$ cat src/rtl/z80fi_collector_pkg.sv
// rtl/z80fi_collector_pkg.sv - shared M-cycle codes, record field widths and record helpers
package z80fi_collector_pkg;

    typedef enum logic [2:0] {
        CYCLE_NONE     = 3'd0,
        CYCLE_M1       = 3'd1,
        CYCLE_RDWR_MEM = 3'd2,
        CYCLE_RDWR_IO  = 3'd3,
        CYCLE_INTERNAL = 3'd4,
        CYCLE_INTACK   = 3'd5
    } cycle_t;

    localparam int INSN_W      = 32;
    localparam int INSN_LEN_W  = 3;
    localparam int ADDR_W      = 16;
    localparam int DATA_W      = 8;
    localparam int CYCLE_W     = 3;
    localparam int MAX_BYTES   = 4;
    localparam int MAX_MCYCLES = 4;

    typedef enum logic {ST_IDLE, ST_ACTIVE} state_t;

    // mcnt counts opened M-cycles 1..5; 5 means the record has spilled past slot 4
    typedef struct packed {
        logic [INSN_W-1:0]                      insn;
        logic [INSN_LEN_W-1:0]                  len;
        logic [ADDR_W-1:0]                      ip_in;
        logic [ADDR_W-1:0]                      raddr;
        logic [DATA_W-1:0]                      rdata;
        logic                                   rd_seen;
        logic [2:0]                             mcnt;
        logic [MAX_MCYCLES-1:0][CYCLE_W-1:0]    types;
    } rec_t;

    function automatic rec_t apply_data(
        input rec_t              r,
        input logic              byte_valid,
        input logic [DATA_W-1:0] byte_data,
        input logic              rd_valid,
        input logic [ADDR_W-1:0] rd_addr,
        input logic [DATA_W-1:0] rd_data
    );
        rec_t o;
        o = r;
        if (byte_valid && r.len < INSN_LEN_W'(MAX_BYTES)) begin
            o.insn[{r.len[1:0], 3'b000} +: 8] = byte_data;
            o.len = r.len + 3'd1;
        end
        if (rd_valid && !r.rd_seen) begin
            o.raddr   = rd_addr;
            o.rdata   = rd_data;
            o.rd_seen = 1'b1;
        end
        return o;
    endfunction

endpackage

$ cat src/rtl/z80fi_tcount.sv
// rtl/z80fi_tcount.sv - saturating per-slot T-cycle counter with clear, load-1 and increment
module z80fi_tcount #(
    parameter int W = 4
) (
    input  logic         clk,
    input  logic         reset_n,
    input  logic         clear,
    input  logic         load,
    input  logic         inc,
    output logic [W-1:0] count,
    output logic [W-1:0] count_inc
);

    // count_inc is exposed so a record closing this cycle can publish the value before it lands
    assign count_inc = (count == {W{1'b1}}) ? count : count + W'(1);

    always_ff @(posedge clk or negedge reset_n) begin
        if (!reset_n) begin
            count <= '0;
        end else if (clear) begin
            count <= '0;
        end else if (load) begin
            count <= W'(1);
        end else if (inc) begin
            count <= count_inc;
        end
    end

endmodule

$ cat src/rtl/z80fi_collector.sv
// rtl/z80fi_collector.sv - gathers per-instruction Z80 bus activity into one published record
module z80fi_collector
    import z80fi_collector_pkg::*;
#(
    parameter int TCYCLE_W = 4
) (
    input  logic                  clk,
    input  logic                  reset_n,
    input  logic                  mcycle_start,
    input  logic [CYCLE_W-1:0]    mcycle_type,
    input  logic                  insn_done,
    input  logic [ADDR_W-1:0]     ip,
    input  logic                  insn_byte_valid,
    input  logic [DATA_W-1:0]     insn_byte,
    input  logic                  mem_rd_valid,
    input  logic [ADDR_W-1:0]     mem_rd_addr,
    input  logic [DATA_W-1:0]     mem_rd_data,
    output logic                  z80fi_valid,
    output logic [INSN_W-1:0]     z80fi_insn,
    output logic [INSN_LEN_W-1:0] z80fi_insn_len,
    output logic [ADDR_W-1:0]     z80fi_reg_ip_in,
    output logic [ADDR_W-1:0]     z80fi_bus_raddr,
    output logic [DATA_W-1:0]     z80fi_bus_rdata,
    output logic [CYCLE_W-1:0]    z80fi_mcycle_type1,
    output logic [CYCLE_W-1:0]    z80fi_mcycle_type2,
    output logic [CYCLE_W-1:0]    z80fi_mcycle_type3,
    output logic [CYCLE_W-1:0]    z80fi_mcycle_type4,
    output logic [TCYCLE_W-1:0]   z80fi_tcycles1,
    output logic [TCYCLE_W-1:0]   z80fi_tcycles2,
    output logic [TCYCLE_W-1:0]   z80fi_tcycles3,
    output logic [TCYCLE_W-1:0]   z80fi_tcycles4,
    output logic                  z80fi_overflow
);

    state_t state;
    rec_t   wrk, upd, fresh, nxt;
    logic   active, open_rec, old_start, publish, ovf_evt;

    logic [MAX_MCYCLES-1:0] t_load, t_clear, t_inc;
    logic [TCYCLE_W-1:0]    t_count     [MAX_MCYCLES];
    logic [TCYCLE_W-1:0]    t_count_inc [MAX_MCYCLES];
    logic [TCYCLE_W-1:0]    t_pub       [MAX_MCYCLES];

    // upd: the open record with this T-cycle applied; fresh: a record opened on this edge
    always_comb begin
        active    = (state == ST_ACTIVE);
        open_rec  = mcycle_start && (mcycle_type == CYCLE_M1) && (!active || insn_done);
        old_start = active && mcycle_start && !open_rec;
        publish   = active && insn_done;
        ovf_evt   = 1'b0;
        upd       = wrk;
        if (active && !open_rec) begin
            if (mcycle_start) begin
                if (wrk.mcnt < 3'(MAX_MCYCLES)) begin
                    upd.types[wrk.mcnt[1:0]] = mcycle_type;
                end else begin
                    ovf_evt = 1'b1;
                end
                if (wrk.mcnt < 3'd5) begin
                    upd.mcnt = wrk.mcnt + 3'd1;
                end
            end
            if (insn_byte_valid && wrk.len == INSN_LEN_W'(MAX_BYTES)) begin
                ovf_evt = 1'b1;
            end
            upd = apply_data(upd, insn_byte_valid, insn_byte, mem_rd_valid, mem_rd_addr, mem_rd_data);
        end
        fresh          = '0;
        fresh.ip_in    = ip;
        fresh.types[0] = CYCLE_M1;
        fresh.mcnt     = 3'd1;
        fresh          = apply_data(fresh, insn_byte_valid, insn_byte, mem_rd_valid, mem_rd_addr, mem_rd_data);
        nxt            = open_rec ? fresh : upd;
    end

    for (genvar i = 0; i < MAX_MCYCLES; i++) begin : g_slot
        assign t_load[i]  = ((i == 0) && open_rec) || (old_start && wrk.mcnt == 3'(i));
        assign t_clear[i] = (i != 0) && open_rec;
        assign t_inc[i]   = active && !mcycle_start && wrk.mcnt == 3'(i + 1);
        assign t_pub[i]   = t_inc[i] ? t_count_inc[i] : t_count[i];

        z80fi_tcount #(.W(TCYCLE_W)) u_tcount (
            .clk       (clk),
            .reset_n   (reset_n),
            .clear     (t_clear[i]),
            .load      (t_load[i]),
            .inc       (t_inc[i]),
            .count     (t_count[i]),
            .count_inc (t_count_inc[i])
        );
    end

    always_ff @(posedge clk or negedge reset_n) begin
        if (!reset_n) begin
            state              <= ST_IDLE;
            wrk                <= '0;
            z80fi_valid        <= 1'b0;
            z80fi_overflow     <= 1'b0;
            z80fi_insn         <= '0;
            z80fi_insn_len     <= '0;
            z80fi_reg_ip_in    <= '0;
            z80fi_bus_raddr    <= '0;
            z80fi_bus_rdata    <= '0;
            z80fi_mcycle_type1 <= CYCLE_NONE;
            z80fi_mcycle_type2 <= CYCLE_NONE;
            z80fi_mcycle_type3 <= CYCLE_NONE;
            z80fi_mcycle_type4 <= CYCLE_NONE;
            z80fi_tcycles1     <= '0;
            z80fi_tcycles2     <= '0;
            z80fi_tcycles3     <= '0;
            z80fi_tcycles4     <= '0;
        end else begin
            state       <= open_rec ? ST_ACTIVE : (publish ? ST_IDLE : state);
            wrk         <= nxt;
            z80fi_valid <= publish;
            if (ovf_evt) begin
                z80fi_overflow <= 1'b1;
            end
            if (publish) begin
                z80fi_insn         <= upd.insn;
                z80fi_insn_len     <= upd.len;
                z80fi_reg_ip_in    <= upd.ip_in;
                z80fi_bus_raddr    <= upd.raddr;
                z80fi_bus_rdata    <= upd.rdata;
                z80fi_mcycle_type1 <= upd.types[0];
                z80fi_mcycle_type2 <= upd.types[1];
                z80fi_mcycle_type3 <= upd.types[2];
                z80fi_mcycle_type4 <= upd.types[3];
                z80fi_tcycles1     <= t_pub[0];
                z80fi_tcycles2     <= t_pub[1];
                z80fi_tcycles3     <= t_pub[2];
                z80fi_tcycles4     <= t_pub[3];
            end
        end
    end

endmodule

$ cat config.mk
export PLATFORM = ihp-sg13g2
export DESIGN_NAME = z80fi_collector
export DESIGN_NICKNAME = d
export VERILOG_FILES = /design/src/rtl/z80fi_collector_pkg.sv /design/src/rtl/z80fi_tcount.sv /design/src/rtl/z80fi_collector.sv
export SDC_FILE = /design/constraint.sdc
export NUM_CORES = 1
export LEC_CHECK = 0
export ABC_CLOCK_PERIOD_IN_PS = 1500
export BUFFER_PORTS_ARGS = -buffer_cell sg13g2_buf_4
export CAP_MARGIN = 20
export CORE_ASPECT_RATIO = 0.6
export CORE_MARGIN = 22
export CORE_UTILIZATION = 55
export DETAILED_ROUTE_END_ITERATION = 8
export PLACE_DENSITY = 0.82
export SLEW_MARGIN = 20
export SYNTH_ARGS = -nofsm -noshare
export SYNTH_HDL_FRONTEND = slang
export SYNTH_SLANG_ARGS = --single-unit
$ cat constraint.sdc
create_clock -name clk -period 1.5 [get_ports clk]
set_input_delay 0.15 -clock clk [delete_from_list [all_inputs] [get_ports clk]]
set_output_delay 0.15 -clock clk [all_outputs]
set_load 0.02 [all_outputs]
$ cat ihp-sg13g2_excerpts/config.mk
# Some lines of ihp-sg13g2/config.mk
# The design's config.mk overrides what is set with ?=.
export DONT_USE_CELLS += \
sg13g2_lgcp_1 \
sg13g2_sighold \
sg13g2_slgcp_1 \
sg13g2_dfrbp_2
export IO_PLACER_V ?= Metal2
export IO_PLACER_H ?= Metal3
export MIN_ROUTING_LAYER    ?= Metal2
export MAX_ROUTING_LAYER    ?= Metal5
$ cat ihp-sg13g2_excerpts/tech.lef
# Some lines of ihp-sg13g2/lef/sg13g2_tech.lef
LAYER Metal2
  TYPE ROUTING ;
  DIRECTION VERTICAL ;
  PITCH 0.48 ;
  WIDTH 0.20 ;
END Metal2
LAYER Metal3
  TYPE ROUTING ;
  DIRECTION HORIZONTAL ;
  PITCH 0.42 ;
  WIDTH 0.20 ;
END Metal3
LAYER Metal4
  TYPE ROUTING ;
  DIRECTION VERTICAL ;
  PITCH 0.48 ;
  WIDTH 0.20 ;
END Metal4
LAYER Metal5
  TYPE ROUTING ;
  DIRECTION HORIZONTAL ;
  PITCH 0.42 ;
  WIDTH 0.20 ;
END Metal5
# Some lines of ihp-sg13g2/lef/sg13g2_stdcell.lef
SITE CoreSite
  CLASS CORE ;
  SIZE 0.48 BY 3.78 ;
END CoreSite
$ cat ihp-sg13g2_excerpts/setRC.tcl
# Some lines of ihp-sg13g2/setRC.tcl
# kohm/um and pF/um, for estimates until the routed wires are extracted.
set_layer_rc -layer Metal2 -resistance 2.53519E-03 -capacitance 1.69121E-04
set_layer_rc -layer Metal3 -resistance 1.54329E-03 -capacitance 1.82832E-04
set_layer_rc -layer Metal4 -resistance 6.31424E-04 -capacitance 1.66454E-04
set_layer_rc -layer Metal5 -resistance 6.84051E-04 -capacitance 8.57431E-05
set_wire_rc -signal -resistance 2.07259E-03 -capacitance 1.73072E-04
set_wire_rc -clock -resistance 2.48603E-03 -capacitance 1.44812E-04
$ cat ihp-sg13g2_excerpts/cells.lib
/* An excerpt, not the whole library; the values are those that the flow read. Cells: for some kinds
   of gate, the type with the most instances after synthesis of run 1. It also covers part of the
   worst setup path after layout of run 1. Delay tables are given for some arcs of that path, cut to
   the rows and columns near its slews and loads. Further tables are examples, with their first few
   index points only. Other cells, attributes and tables are omitted. */
/* ihp-sg13g2/lib/sg13g2_stdcell_typ_1p20V_25C.lib */
library (sg13g2_stdcell_typ_1p20V_25C) {
  delay_model : table_lookup;
  capacitive_load_unit (1,pf);
  leakage_power_unit : "1pW";
  time_unit : "1ns";
  voltage_unit : "1V";
  nom_temperature : 25;
  nom_voltage : 1.2;
  operating_conditions (sg13g2_stdcell_typ_1p20V_25C) {
    process : 1;
    temperature : 25;
    voltage : 1.2;
  }
  power_lut_template (POWER_7x7ds1) {
    variable_1 : input_transition_time;
    variable_2 : total_output_net_capacitance;
  }
  lu_table_template (TIMING_DELAY_7x7ds1) {
    variable_1 : input_net_transition;
    variable_2 : total_output_net_capacitance;
  }
  power_lut_template (passive_POWER_7x1ds1) {
    variable_1 : input_transition_time;
  }
  cell (sg13g2_a21oi_1) {
    area : 9.072;
    cell_leakage_power : 114.477;
    pin (Y) {
      direction : "output";
      function : "!((A1*A2)+B1)";
      max_capacitance : 0.3;
    }
    pin (A1) {
      direction : "input";
      capacitance : 0.00301392;
    }
    pin (A2) {
      direction : "input";
      capacitance : 0.00304949;
    }
    pin (B1) {
      direction : "input";
      capacitance : 0.00287829;
    }
  }
  cell (sg13g2_buf_2) {
    area : 9.072;
    pin (X) {
      direction : "output";
      function : "A";
      max_capacitance : 0.6;
      timing () {
        related_pin : "A";
        timing_sense : positive_unate;
        timing_type : combinational;
        cell_fall (TIMING_DELAY_7x7ds1) {
          index_1 ("0.0186, 0.0966, 0.174");
          index_2 ("0.001, 0.0468");
          values ( \
            "0.0610477, 0.122568", \
            "0.0973287, 0.160149", \
            "0.121182, 0.185907" \
          );
        }
      }
    }
    pin (A) {
      direction : "input";
      capacitance : 0.00261926;
    }
  }
  cell (sg13g2_dfrbpq_1) {
    area : 48.9888;
    cell_leakage_power : 510.516;
    pin (Q) {
      direction : "output";
      function : "IQ";
      max_capacitance : 0.3;
      timing () {
        related_pin : "CLK";
        timing_sense : non_unate;
        timing_type : rising_edge;
        cell_rise (TIMING_DELAY_7x7ds1) {
          index_1 ("0.0186, 0.0966");
          index_2 ("0.0234, 0.039, 0.0648");
          values ( \
            "0.221556, 0.264872, 0.336742", \
            "0.259702, 0.303134, 0.374646" \
          );
        }
      }
    }
    pin (CLK) {
      direction : "input";
      capacitance : 0.00276968;
      internal_power () {
        rise_power (passive_POWER_7x1ds1) {
          index_1 ("0.0186, 0.0966, 0.174");
          values ( \
            "0.0110468, 0.0106605, 0.0106869" \
          );
        }
      }
    }
    pin (D) {
      direction : "input";
      capacitance : 0.00141962;
    }
    pin (RESET_B) {
      direction : "input";
      capacitance : 0.00508666;
    }
    ff (IQ,IQN) {
      clear : "RESET_B'";
      clocked_on : "CLK";
      next_state : "D";
    }
  }
  cell (sg13g2_inv_1) {
    area : 5.4432;
    cell_leakage_power : 63.0032;
    pin (Y) {
      direction : "output";
      function : "!(A)";
      max_capacitance : 0.3;
    }
    pin (A) {
      direction : "input";
      capacitance : 0.00286745;
    }
  }
  cell (sg13g2_nand2b_1) {
    area : 9.072;
    pin (Y) {
      direction : "output";
      function : "!(!A_N*B)";
      max_capacitance : 0.3;
      timing () {
        related_pin : "B";
        timing_sense : negative_unate;
        timing_type : combinational;
        cell_fall (TIMING_DELAY_7x7ds1) {
          index_1 ("0.0966, 0.174, 0.3294");
          index_2 ("0.001, 0.0234");
          values ( \
            "0.0611691, 0.167966", \
            "0.0754259, 0.198831", \
            "0.0940075, 0.24977" \
          );
        }
      }
    }
    pin (A_N) {
      direction : "input";
      capacitance : 0.00224218;
    }
    pin (B) {
      direction : "input";
      capacitance : 0.00302537;
    }
  }
  cell (sg13g2_o21ai_1) {
    area : 9.072;
    cell_leakage_power : 126.64;
    pin (Y) {
      direction : "output";
      function : "!((A1+A2)*B1)";
      max_capacitance : 0.3;
      timing () {
        related_pin : "A2";
        timing_sense : negative_unate;
        timing_type : combinational;
        cell_fall (TIMING_DELAY_7x7ds1) {
          index_1 ("0.174, 0.3294, 0.6408");
          index_2 ("0.001, 0.0234, 0.039");
          values ( \
            "0.0752713, 0.197652, 0.26575", \
            "0.0903018, 0.244209, 0.320506", \
            "0.105905, 0.314431, 0.408094" \
          );
        }
      }
      internal_power () {
        related_pin : "B1";
        rise_power (POWER_7x7ds1) {
          index_1 ("0.0186, 0.0966");
          index_2 ("0.001, 0.0234");
          values ( \
            "0.00172614, 0.00224959", \
            "0.00156982, 0.00200902" \
          );
        }
      }
    }
    pin (A1) {
      direction : "input";
      capacitance : 0.00337155;
    }
    pin (A2) {
      direction : "input";
      capacitance : 0.0033406;
    }
    pin (B1) {
      direction : "input";
      capacitance : 0.00320963;
    }
  }
}
* Cells and area after synthesis of run 1, for the excerpt's cell types
** Cells by type
- dfrbpq_1 :: number 213, total area 10434.6 sq um
- o21ai_1 :: number 119, total area 1079.6 sq um
- inv_1 :: number 115, total area 626.0 sq um
- a21oi_1 :: number 109, total area 988.8 sq um
- buf_2 :: number 25, total area 226.8 sq um
- nand2b_1 :: number 10, total area 90.7 sq um
- types not in the excerpt (27) :: number 439, total area 5074.0 sq um
- all cells :: number 1030, total area 18520.6 sq um

* Worst setup path after layout of run 1, arc by arc
Extracted parasitics: loads include the wires, and delays are computed at the effective capacitance, not at the whole load.
** Start of the path
- Path kind :: flip-flop to flip-flop
- Clock arrival at the launching flip-flop :: 0.2950 ns
** Arc by arc
- dfrbpq_1 :: timing arc CLK->Q, edges rise->rise, wire delay to the input 0.0000 ns, input slew 0.0273 ns, fanout 8, output load 0.0327 pF, cell delay 0.2515 ns
- nand2b_1 :: timing arc B->Y, edges rise->fall, wire delay to the input 0.0003 ns, input slew 0.1379 ns, fanout 3, output load 0.0110 pF, cell delay 0.1203 ns
- and4_1 :: timing arc C->X, edges fall->fall, wire delay to the input 0.0001 ns, input slew 0.0860 ns, fanout 3, output load 0.0144 pF, cell delay 0.1419 ns
- buf_2 :: timing arc A->X, edges fall->fall, wire delay to the input 0.0002 ns, input slew 0.0570 ns, fanout 8, output load 0.0433 pF, cell delay 0.1360 ns
- buf_8 :: timing arc A->X, edges fall->fall, wire delay to the input 0.0003 ns, input slew 0.0788 ns, fanout 5, output load 0.0289 pF, cell delay 0.1016 ns
- o21ai_1 :: timing arc A1->Y, edges fall->rise, wire delay to the input 0.0004 ns, input slew 0.0277 ns, fanout 8, output load 0.0411 pF, cell delay 0.3490 ns
- o21ai_1 :: timing arc A2->Y, edges rise->fall, wire delay to the input 0.0003 ns, input slew 0.4240 ns, fanout 1, output load 0.0064 pF, cell delay 0.1359 ns
** End of the path
- Arrival time :: 1.5329 ns
- Required time :: 1.6542 ns
- Setup slack :: 0.1213 ns

==> impl_metrics.csv, run 1 <==
group,metric,value,unit
critical_path,crit_required,1.65,ns
critical_path,startpoint_type,"register",
clock_network,cts_max_level,2,
critical_path,cpMaxStageDelayCell,"o21ai_1",
clock_network,max-clock-path-buffers,3,
critical_path,slowest_delay,0.35,ns
floorplan,die_height,186,µm
yosys,netlist_area,18500,µm²
yosys,ys_warn_count,1,
detailed_routing,drt_iter0_drc,384,
floorplan,dieArea,52300,µm²
place,dp_hpwl,30600,µm
clock_network,cts_buffers,32,
finish,fin_nets,1368,
finish,area_growth,21.3,%
yosys,yosysSeqAreaShare,0.563,
timing,period_share,0.919,
power,fin_total_pwr,0.0181,W
timing,drv_fanout,0,
yosys,synthCells,1030,
yosys,synth-xor-area-share,0,
yosys,syn-num-nets,1087,
timing,rsz0062_at_grt,"no",
global_route,grt_first_pass_wirelength,59600,µm
clock_network,cts_tree,"done",
clock_network,clk_pin_slew,0.03,ns
floorplan,ios,162,
critical_path,cp-end-kind,"register",
floorplan,die_w,281,µm
timing,layout_min_cycle_time,1.38,ns
clock_network,cts-hold-fix-buffers,0,
min_path,hold_path_depth,3,
yosys,yosysTopAreaCell,"dfrbpq_1",
finish,drive_gt1_frac,0.192,
critical_path,reg2reg_depth,6,
min_path,hp-class,"input port to register",
yosys,synthMuxAreaShare,0.0539,
yosys,ys_types,33,
yosys,synth_comb_area_leader,"compound AO/OA/AOI/OAI gates",
detailed_routing,avgViaCountPerCell,6.39,
power,p_leak,842,nW
detailed_routing,drc,0,
critical_path,worstSetupPathType,"register to register",
floorplan,initial_core_util,0.560,
critical_path,arrival,1.53,ns
timing,hold_violations,0,
detailed_routing,firstDrtPassIters,4,
clock_network,cts-root-buf,"buf_8",
place,dp_cells,1273,
global_route,track_usage,0.0956,
critical_path,critPathMaxFanout,8,
timing,clock_skew,0.00464,ns
yosys,synth.avg_cell_area,18.0,µm²
global_route,grt_pass1_vias,8743,
yosys,synth-compound-area-share,0.162,
place,place.gp.congestion,0.542,
critical_path,path_cells,"nand2b_1, and4_1, buf_2, buf_8, o21ai_1, o21ai_1",
critical_path,crit_top_cell,"o21ai_1",
floorplan,core,33100,µm²
detailed_routing,wl_per_cell,29.4,µm
floorplan,nWellTaps,0,
detailed_routing,routed_wl,38600,µm
finish,fin_cells,1311,
outcome,status,"finished, final reports clean",
power,ir_worst_vdd,7560,µV
finish,insertedDiodeCount,0,
detailed_routing,drtAntennaViolNets,0,
global_route,grt_max_degree,9,
timing,fin_tns_setup,0,ns
power,power_density,808,nW/µm²
timing,tightest_slew,0.424,ns
place,port_buffers,161,
yosys,synth_top_area_frac,0.563,
global_route,antenna_found_initial,0,
floorplan,rows,37,
flow_run,drv_cap,0,
timing,finalSetupViolCount,0,
timing,drv_slew,0,
yosys,yosys.area_share.simple,0.116,
clock_network,clock_latency,0.30,ns
clock_network,clock_sinks,213,
timing,fmax,725,MHz
global_route,grt_overflow_total,0,
yosys,ys_ff_latch,213,
yosys,yosys-top-cells-area,"dfrbpq_1 56%, o21ai_1 5.8%, mux2_1 5.4%, a21oi_1 5.3%, a22oi_1 4.1%",
timing,slew_headroom,0.831,
detailed_routing,vias,8376,
==> through the flow <==
stage               worst slack [ns]  area, µm²  hold WS (ns)   util
detailed placement            0.0968      21000         0.279  0.634
global route                  0.0228      22500        0.0162  0.679
finish                         0.121      22500        0.0389  0.679
global placement               0.116      21000         0.277  0.634
CTS                           0.0863      22400        0.0219  0.677
floorplan                      0.398      18500         0.247      -
==> state kept, by name (all words and copies together) (netlist names), 3 cells and up <==
register / flops
z80fi_mcycle_type1: 3
z80fi_tcycles3: 4
z80fi_tcycles2: 4
g_slot.u_tcount.count: 16
z80fi_mcycle_type4: 3
z80fi_tcycles4: 4
z80fi_mcycle_type2: 3
z80fi_insn_len: 3
z80fi_reg_ip_in: 16
z80fi_mcycle_type3: 3
z80fi_tcycles1: 4
z80fi_bus_raddr: 16
z80fi_bus_rdata: 8
wrk: 91
z80fi_insn: 32
==> cells in the mapped netlist <==
cell type	instances
a21o_1	9
a21oi_1	109
a21oi_2	4
a22oi_1	70
and2_1	16
and3_1	2
and4_1	1
buf_1	28
buf_16	4
buf_2	25
buf_4	24
buf_8	15
dfrbpq_1	213
inv_1	115
inv_2	1
mux2_1	55
nand2_1	64
nand2_2	1
nand2b_1	10
nand3_1	38
nand3b_1	6
nand4_1	5
nor2_1	31
nor2_2	2
nor2b_1	8
nor3_1	23
nor3_2	4
nor4_1	22
nor4_2	1
o21ai_1	119
or2_1	2
or3_1	1
or3_2	2
==> where the power goes <==
group	total [W]	internal [W]	switching, W
registers	0.0102	0.00961	0.000593
clock network	0.00459	0.00299	0.00160
logic	0.00335	0.00160	0.00175
==> path summary, 6_finish.rpt <==
check,startpoint,to,slack [ns]
min,mem_rd_valid,wrk[15]$_DFFE_PN0P_,0.04
max reg2reg,active$_DFFE_PN0P_,wrk[60]$_DFF_PN0_,0.12
min reg2reg,z80fi_tcycles2[3]$_DFFE_PN0P_,z80fi_tcycles2[3]$_DFFE_PN0P_,0.29
max,active$_DFFE_PN0P_,wrk[60]$_DFF_PN0_,0.12
max in group asynchronous,reset_n,wrk[22]$_DFF_PN0_,0.83
min in group asynchronous,reset_n,z80fi_bus_raddr[3]$_DFFE_PN0P_,0.22
==> final cells by class <==
class | instances | area, µm²
inverter | 116 | 633
clock buffer | 34 | 1410
sequential | 213 | 10400
multi-input combinational | 605 | 6150
fill | 1508 | 10600
timing repair buffer | 343 | 3830
==> cells in the final DEF (no fill, tap or decap), drive strengths merged <==
cell	count
buf	377
dfrbpq	213
o21ai	119
inv	116
a21oi	113
a22oi	70
nand2	65
mux2	55
nand3	38
nor2	33
nor3	27
nor4	23
and2	16
nand2b	10
a21o	9
nor2b	8
nand3b	6
nand4	5
or3	3
and3	2
or2	2
and4	1
==> layer usage <==
metal   up-vias  wire length, µm  GRT usage
Metal1     4268                -          -
Metal3      224            19000      0.169
Metal5        -                0          0
Metal2     3884            18600      0.218
Metal4        0              959   0.000764
==> worst max-delay path: cells and delay by family (launching register included) <==
kind                   cells  cell delay [ns]
AOI/OAI and AO/OA          2             0.49
and+or+nand+nor            2             0.26
DFF                        1             0.25
buffers and inverters      2             0.24
==> kinds of logic after synthesis <==
group                  count (synthesis)
AO/OA/AOI/OAI                        311
buffers and inverters                212
flip-flops                           213
multiplexers                          55
AND/OR/NAND/NOR                      239
==> repair_timing <==
| item | in CTS | in global routing |
|---|---|---|
| gates resized for setup | 0 | 2 |
| setup buffers | 0 | 4 |
| endpoints found under the setup margin | 0 | 15 |
Power figures use the tool's default switching activity.
==> run 2, diff against run 1 <==
GPL_TIMING_DRIVEN = 0   (was unset)
==> impl_metrics.csv, run 2 (synthesized netlist as in run 1, its figures left out) <==
group,metric,value,unit
critical_path,startpoint_type,"register",
clock_network,max-clock-path-buffers,3,
power,p_leak,818,nW
critical_path,worstSetupPathType,"register to register",
power,power_density,790,nW/µm²
global_route,grt_max_degree,9,
min_path,hold_path_depth,3,
global_route,grt_pass1_vias,9221,
clock_network,clock_sinks,213,
critical_path,arrival,1.68,ns
timing,hold_violations,0,
timing,clock_skew,0.00921,ns
floorplan,initial_core_util,0.560,
outcome,violations,"negative setup slack",
timing,drv_fanout,0,
finish,layout_common_cells,"213 x dfrbpq_1, 198 x buf_4, 119 x o21ai_1",
timing,fmax,655,MHz
finish,top_regs,"wrk: 91 flops, z80fi_insn: 32 flops",
clock_network,clk_pin_slew,0.03,ns
critical_path,cp-end-kind,"register",
critical_path,reg2reg_depth,9,
floorplan,core,33100,µm²
detailed_routing,wl_metal3,22700,µm
timing,fin_tns_setup,-0.0258,ns
flow_run,drv_cap,0,
clock_network,cts-root-buf,"buf_8",
place,port_buffers,158,
floorplan,die_height,186,µm
global_route,grt_overflow_total,0,
timing,slew_headroom,0.844,
critical_path,reg2reg_from,"active$_DFFE_PN0P_",
critical_path,critPathMaxFanout,8,
clock_network,cts_max_level,2,
global_route,grt_first_pass_wirelength,67500,µm
detailed_routing,highest_layer,"Metal5",
min_path,hp-class,"input port to register",
critical_path,worst_r2r_endpoint,"wrk[83]$_DFF_PN0_",
finish,regMostFlops,"wrk",
timing,period_share,1.02,
floorplan,ios,162,
critical_path,cpMaxStageDelayCell,"buf_1",
detailed_routing,drt-metal2-wl,20500,µm
global_route,track_usage,0.111,
critical_path,ff2ff_setup_slack,-0.03,ns
timing,rsz0062_at_grt,"yes",
floorplan,die_w,281,µm
finish,fillCellCount,1391,
min_path,holdPathEnd,"wrk[17]$_DFF_PN0_",
timing,tightest_slew,0.390,ns
power,ir_worst_vdd,13200,µV
critical_path,crit_required,1.65,ns
floorplan,nWellTaps,0,
floorplan,dieArea,52300,µm²
critical_path,slowest_delay,0.22,ns
outcome,status,"finished with violations",
place,dp_hpwl,35400,µm
timing,layout_min_cycle_time,1.53,ns
detailed_routing,routed_wl,45600,µm
min_path,hp-start,"mem_rd_data[1]",
critical_path,crit_cells,9,
finish,layout_commonest_cell,"dfrbpq_1",
detailed_routing,avgViaCountPerCell,6.68,
place,dpl-instance-area,21600,µm²
power,fin_total_pwr,0.0185,W
place,dp_slack,-0.597,ns
timing,setup_ws,-0.0258,ns
finish,fin_nets,1397,
finish,drive_gt1_frac,0.257,
finish,multiInputGateArea,6270,µm²
place,place.gp.congestion,0.538,
detailed_routing,wl_metal4,2290,µm
critical_path,path_buf_inv,5,
clock_network,clock_latency,0.30,ns
detailed_routing,drc,0,
detailed_routing,vias,8954,
detailed_routing,firstDrtPassIters,5,
finish,largest_register_ffs,91,
finish,seq_area,10400,µm²
floorplan,rows,37,
timing,finalSetupViolCount,1,
finish,insertedDiodeCount,0,
global_route,antenna_found_initial,0,
clock_network,cts_tree,"done",
finish,fin_area,23400,µm²
critical_path,crit_family,"buffers and inverters",
critical_path,path_cells,"buf_16, nand2_1, buf_2, buf_1, buf_2, buf_1, nor3_2, nand2_1, a21oi_1",
detailed_routing,drt_iter0_drc,496,
clock_network,cts_buffers,32,
finish,area_growth,26.4,%
detailed_routing,wl_per_cell,34.0,µm
detailed_routing,drtAntennaViolNets,0,
timing,drv_slew,0,
run 2: cell count changes in the layout (fill, tap and decap cells not counted), sizes merged:
cell	before	now
buf	377	406
run 2: layer usage:
| layer | GRT usage | vias up |
|---|---|---|
| Metal1 | - | 4338 |
| Metal2 | 0.242 | 4218 |
| Metal3 | 0.202 | 380 |
| Metal4 | 0.00297 | 18 |
| Metal5 | 0 | - |
run 2: final cells by class:
cell class / instances / area share
Timing Repair Buffer: 276 / 0.143
Inverter: 116 / 0.0270
Buffer: 96 / 0.0565
Multi-Input combinational cell: 605 / 0.268
Clock buffer: 34 / 0.0603
Sequential cell: 213 / 0.446
run 2: tightest hold or removal path, stage by stage:
cell	delay, ns
buf_4	0.06
inv_1	0.04
o21ai_1	0.06
run 2: what timing repair did:
action,in CTS,in global routing
gates cloned,0,0
resized for setup,36,49
setup buffers,2,2
pin swaps,3,7
endpoints found under the hold margin,0,0
hold buffers,0,0
endpoints found under the setup margin,177,139
run 2: worst max-delay path by stage:
stage / from / slack, ns / end
6_report: active$_DFFE_PN0P_ / -0.03 / wrk[83]$_DFF_PN0_
5_1_grt: active$_DFFE_PN0P_ / -0.06 / wrk[83]$_DFF_PN0_
4_1_cts: active$_DFFE_PN0P_ / 0.003 / wrk[40]$_DFFE_PN0P_
3_5_place_dp: mcycle_type[1] / -0.60 / wrk[75]$_DFF_PN0_
3_3_place_gp: reset_n / -0.28 / z80fi_reg_ip_in[1]$_DFFE_PN0P_
2_1_floorplan: wrk[12]$_DFFE_PN0P_ / 0.40 / z80fi_tcycles1[2]$_DFFE_PN0P_
run 2: stage by stage:
step | instances | hold WS (ns) | utilization
2_1_floorplan | 1030 | 0.247 | -
3_3_place_gp | 1188 | 0.278 | 0.629
3_5_place_dp | 1302 | 0.282 | 0.654
4_1_cts | 1338 | 0.0213 | 0.700
5_1_grt | 1340 | 0.0207 | 0.708
6_report | 1340 | 0.0415 | 0.708
run 2: report_power, final:
group / internal, W / switching [W]
combinational: 0.00178 / 0.00194
sequential: 0.00961 / 0.000540
clock: 0.00299 / 0.00165
total: 0.0144 / 0.00413
==> run 3, diff against run 2 <==
ABC_AREA = 1   (was unset)
PLACE_DENSITY = 0.83   (was 0.82)
==> impl_metrics.csv, run 3 <==
group,metric,value,unit
outcome,status,"finished, final reports clean",
finish,layout_commonest_cell,"dfrbpq_1",
floorplan,core,29900,µm²
yosys,syn-num-nets,1044,
clock_network,max-clock-path-buffers,3,
yosys,yosysTopAreaCell,"dfrbpq_1",
clock_network,cts_tree,"done",
place,dp_hpwl,30800,µm
clock_network,cts_buffers,32,
critical_path,crit_required,1.67,ns
global_route,track_usage,0.104,
yosys,netlist_area,16900,µm²
power,seq_power_share,0.560,
finish,layout_common_cells,"213 x dfrbpq_1, 164 x buf_4, 161 x nand2_1",
timing,drv_fanout,0,
yosys,ys.flop_type,"dfrbpq_1",
power,pwr-share-comb,0.190,
timing,fmax,698,MHz
global_route,grt_first_pass_wirelength,58800,µm
finish,drive_gt1_frac,0.202,
timing,clock_skew,0.0117,ns
floorplan,dieArea,48700,µm²
yosys,ys_ff_latch,213,
yosys,ys_types,22,
power,p_leak,684,nW
finish,area_growth,28.5,%
clock_network,clk_pin_slew,0.03,ns
global_route,grt_overflow_total,0,
floorplan,rows,35,
critical_path,critPathMaxFanout,8,
yosys,synth.avg_cell_area,17.2,µm²
detailed_routing,firstDrtPassIters,4,
floorplan,ios,162,
detailed_routing,drt_iter0_drc,377,
timing,layout_min_cycle_time,1.43,ns
place,dpl-instance-area,19900,µm²
finish,regMostFlops,"wrk",
timing,slew_headroom,0.893,
power,power_density,843,nW/µm²
clock_network,cts_max_level,2,
timing,finalSetupViolCount,0,
place,place.gp.congestion,0.514,
finish,fin_area,21800,µm²
power,p_sw,0.00393,W
power,switching_share,0.214,
global_route,grt_max_degree,9,
place,dp_cells,1235,
yosys,synth.most_common_cell,"dfrbpq_1",
power,ir_worst_vdd,15900,µV
finish,utilization,0.728,
min_path,hp-class,"input port to register",
yosys,synth_top_area_frac,0.616,
yosys,yosys-top-cells-count,"213 x dfrbpq_1, 163 x nand2_1, 94 x inv_1, 94 x nand3_1, 93 x o21ai_1",
detailed_routing,vias,7811,
global_route,grt_pass1_vias,8107,
finish,fin_cells,1285,
finish,fillCellCount,1339,
flow_run,drv_cap,0,
detailed_routing,drc,0,
timing,drv_slew,0,
clock_network,clock_latency,0.30,ns
critical_path,arrival,1.60,ns
timing,hold_violations,0,
timing,rsz0062_at_grt,"yes",
global_route,antenna_found_initial,0,
yosys,yosysSeqAreaShare,0.616,
timing,period_share,0.956,
timing,tightest_slew,0.267,ns
detailed_routing,wl_per_cell,30.5,µm
critical_path,startpoint_type,"register",
floorplan,initial_core_util,0.566,
yosys,synthCells,987,
finish,fin_nets,1342,
critical_path,cp-end-kind,"register",
place,port_buffers,161,
critical_path,worstSetupPathType,"register to register",
yosys,ys_warn_count,1,
floorplan,die_height,180,µm
power,p_int,0.0144,W
yosys,yosys-top-cells-area,"dfrbpq_1 62%, nand2_1 7.0%, nand3_1 5.0%, o21ai_1 5.0%, a21oi_1 3.7%",
power,fin_total_pwr,0.0184,W
floorplan,nWellTaps,0,
floorplan,die_w,271,µm
detailed_routing,routed_wl,39200,µm
finish,top_regs,"wrk: 91 flops, z80fi_insn: 32 flops",
clock_network,cts-root-buf,"buf_8",
power,clock_power_share,0.250,
detailed_routing,avgViaCountPerCell,6.08,
detailed_routing,drtAntennaViolNets,0,
clock_network,clock_sinks,213,
finish,insertedDiodeCount,0,
finish,largest_register_ffs,91,
## run 3: cell count changes in the layout (fill, tap and decap cells not counted), sizes merged, moves of 23 or more
cell and delta:
nand3 +56, and3 +32, o21ai -26, buf -55, a21oi -44, nor4 -23, mux2 -51, a22oi -70
nand2b +25, nor2 +49, nand2 +126
## run 3: layout make-up
| type | instances | area [µm²] | share of cell area |
|---|---|---|---|
| inverters | 95 | 519 | 0.0238 |
| multi-input cells | 624 | 5480 | 0.252 |
| flip-flops and latches | 213 | 10400 | 0.479 |
| clock buffers | 34 | 1410 | 0.0648 |
| plain buffers | 54 | 561 | 0.0258 |
| repair buffers | 265 | 3360 | 0.154 |
## run 3: worst max-delay path: stages (launching register included)
cell,delay [ns]
dfrbpq_1,0.18
buf_8,0.08
nand2_2,0.04
nand3_1,0.05
buf_8,0.09
nand3_1,0.07
buf_4,0.09
nor3_2,0.10
buf_8,0.10
buf_16,0.07
buf_16,0.06
buf_16,0.06
nand3_1,0.15
nand3_1,0.08
nand2_1,0.06
## run 3: final timing paths
check | cells after the start | to | slack [ns] | startpoint
worst max-delay path | 14 | z80fi_insn[26]$_DFFE_PN0P_ | 0.07 | active$_DFFE_PN0P_
worst min-delay path | 3 | wrk[35]$_DFF_PN0_ | 0.03 | mem_rd_addr[11]
worst max register to register | 14 | z80fi_insn[26]$_DFFE_PN0P_ | 0.07 | active$_DFFE_PN0P_
worst min register to register | 2 | z80fi_insn[29]$_DFFE_PN0P_ | 0.29 | z80fi_insn[29]$_DFFE_PN0P_
max in group asynchronous | 6 | z80fi_bus_raddr[1]$_DFFE_PN0P_ | 0.27 | reset_n
min in group asynchronous | 3 | z80fi_insn[11]$_DFFE_PN0P_ | 0.38 | reset_n
## run 3: power by group through the flow
stage / clock network [W] / registers, W / logic [W]
CTS: 0.00460 / 0.0103 / 0.00347
global placement: 0 / 0.0103 / 0.00328
detailed placement: 0 / 0.0103 / 0.00344
finish: 0.00459 / 0.0103 / 0.00348
floorplan: 0 / 0.0107 / 0.00126
global route: 0.00480 / 0.0104 / 0.00379
## run 3: metal layers
metal	track usage	wire length, µm
Metal2	0.254	20200
Metal3	0.173	18100
Metal4	0	939
Metal5	0	0
## run 3: through the flow
stage,hold WS [ns],setup TNS (ns),worst slack [ns]
after floorplan,0.247,0,0.287
after global placement,0.281,-44.83,-0.305
after detailed placement,0.287,-14.66,-0.287
after CTS,0.0000240,0,0.00207
after global routing,0.00280,-0.0906,-0.0298
final,0.0263,0,0.0663
## run 3: what timing repair did
| action | CTS | global route |
|---|---|---|
| setup endpoints to repair | 96 | 130 |
| hold buffers | 0 | 2 |
| gates resized for setup | 14 | 24 |
| endpoints found under the hold margin | 0 | 2 |
| pin swaps | 3 | 17 |
| cloned | 0 | 0 |
| setup buffers | 2 | 13 |
## run 3: kinds of logic (layout without fill, tap and decap cells)
group | count (synthesis) | after routing | synth area share
flops | 213 | 213 | 0.616
buf+inv | 150 | 448 | 0.0607
compound gates | 164 | 164 | 0.0883
simple gates | 456 | 456 | 0.231
mux | 4 | 4 | 0.00428
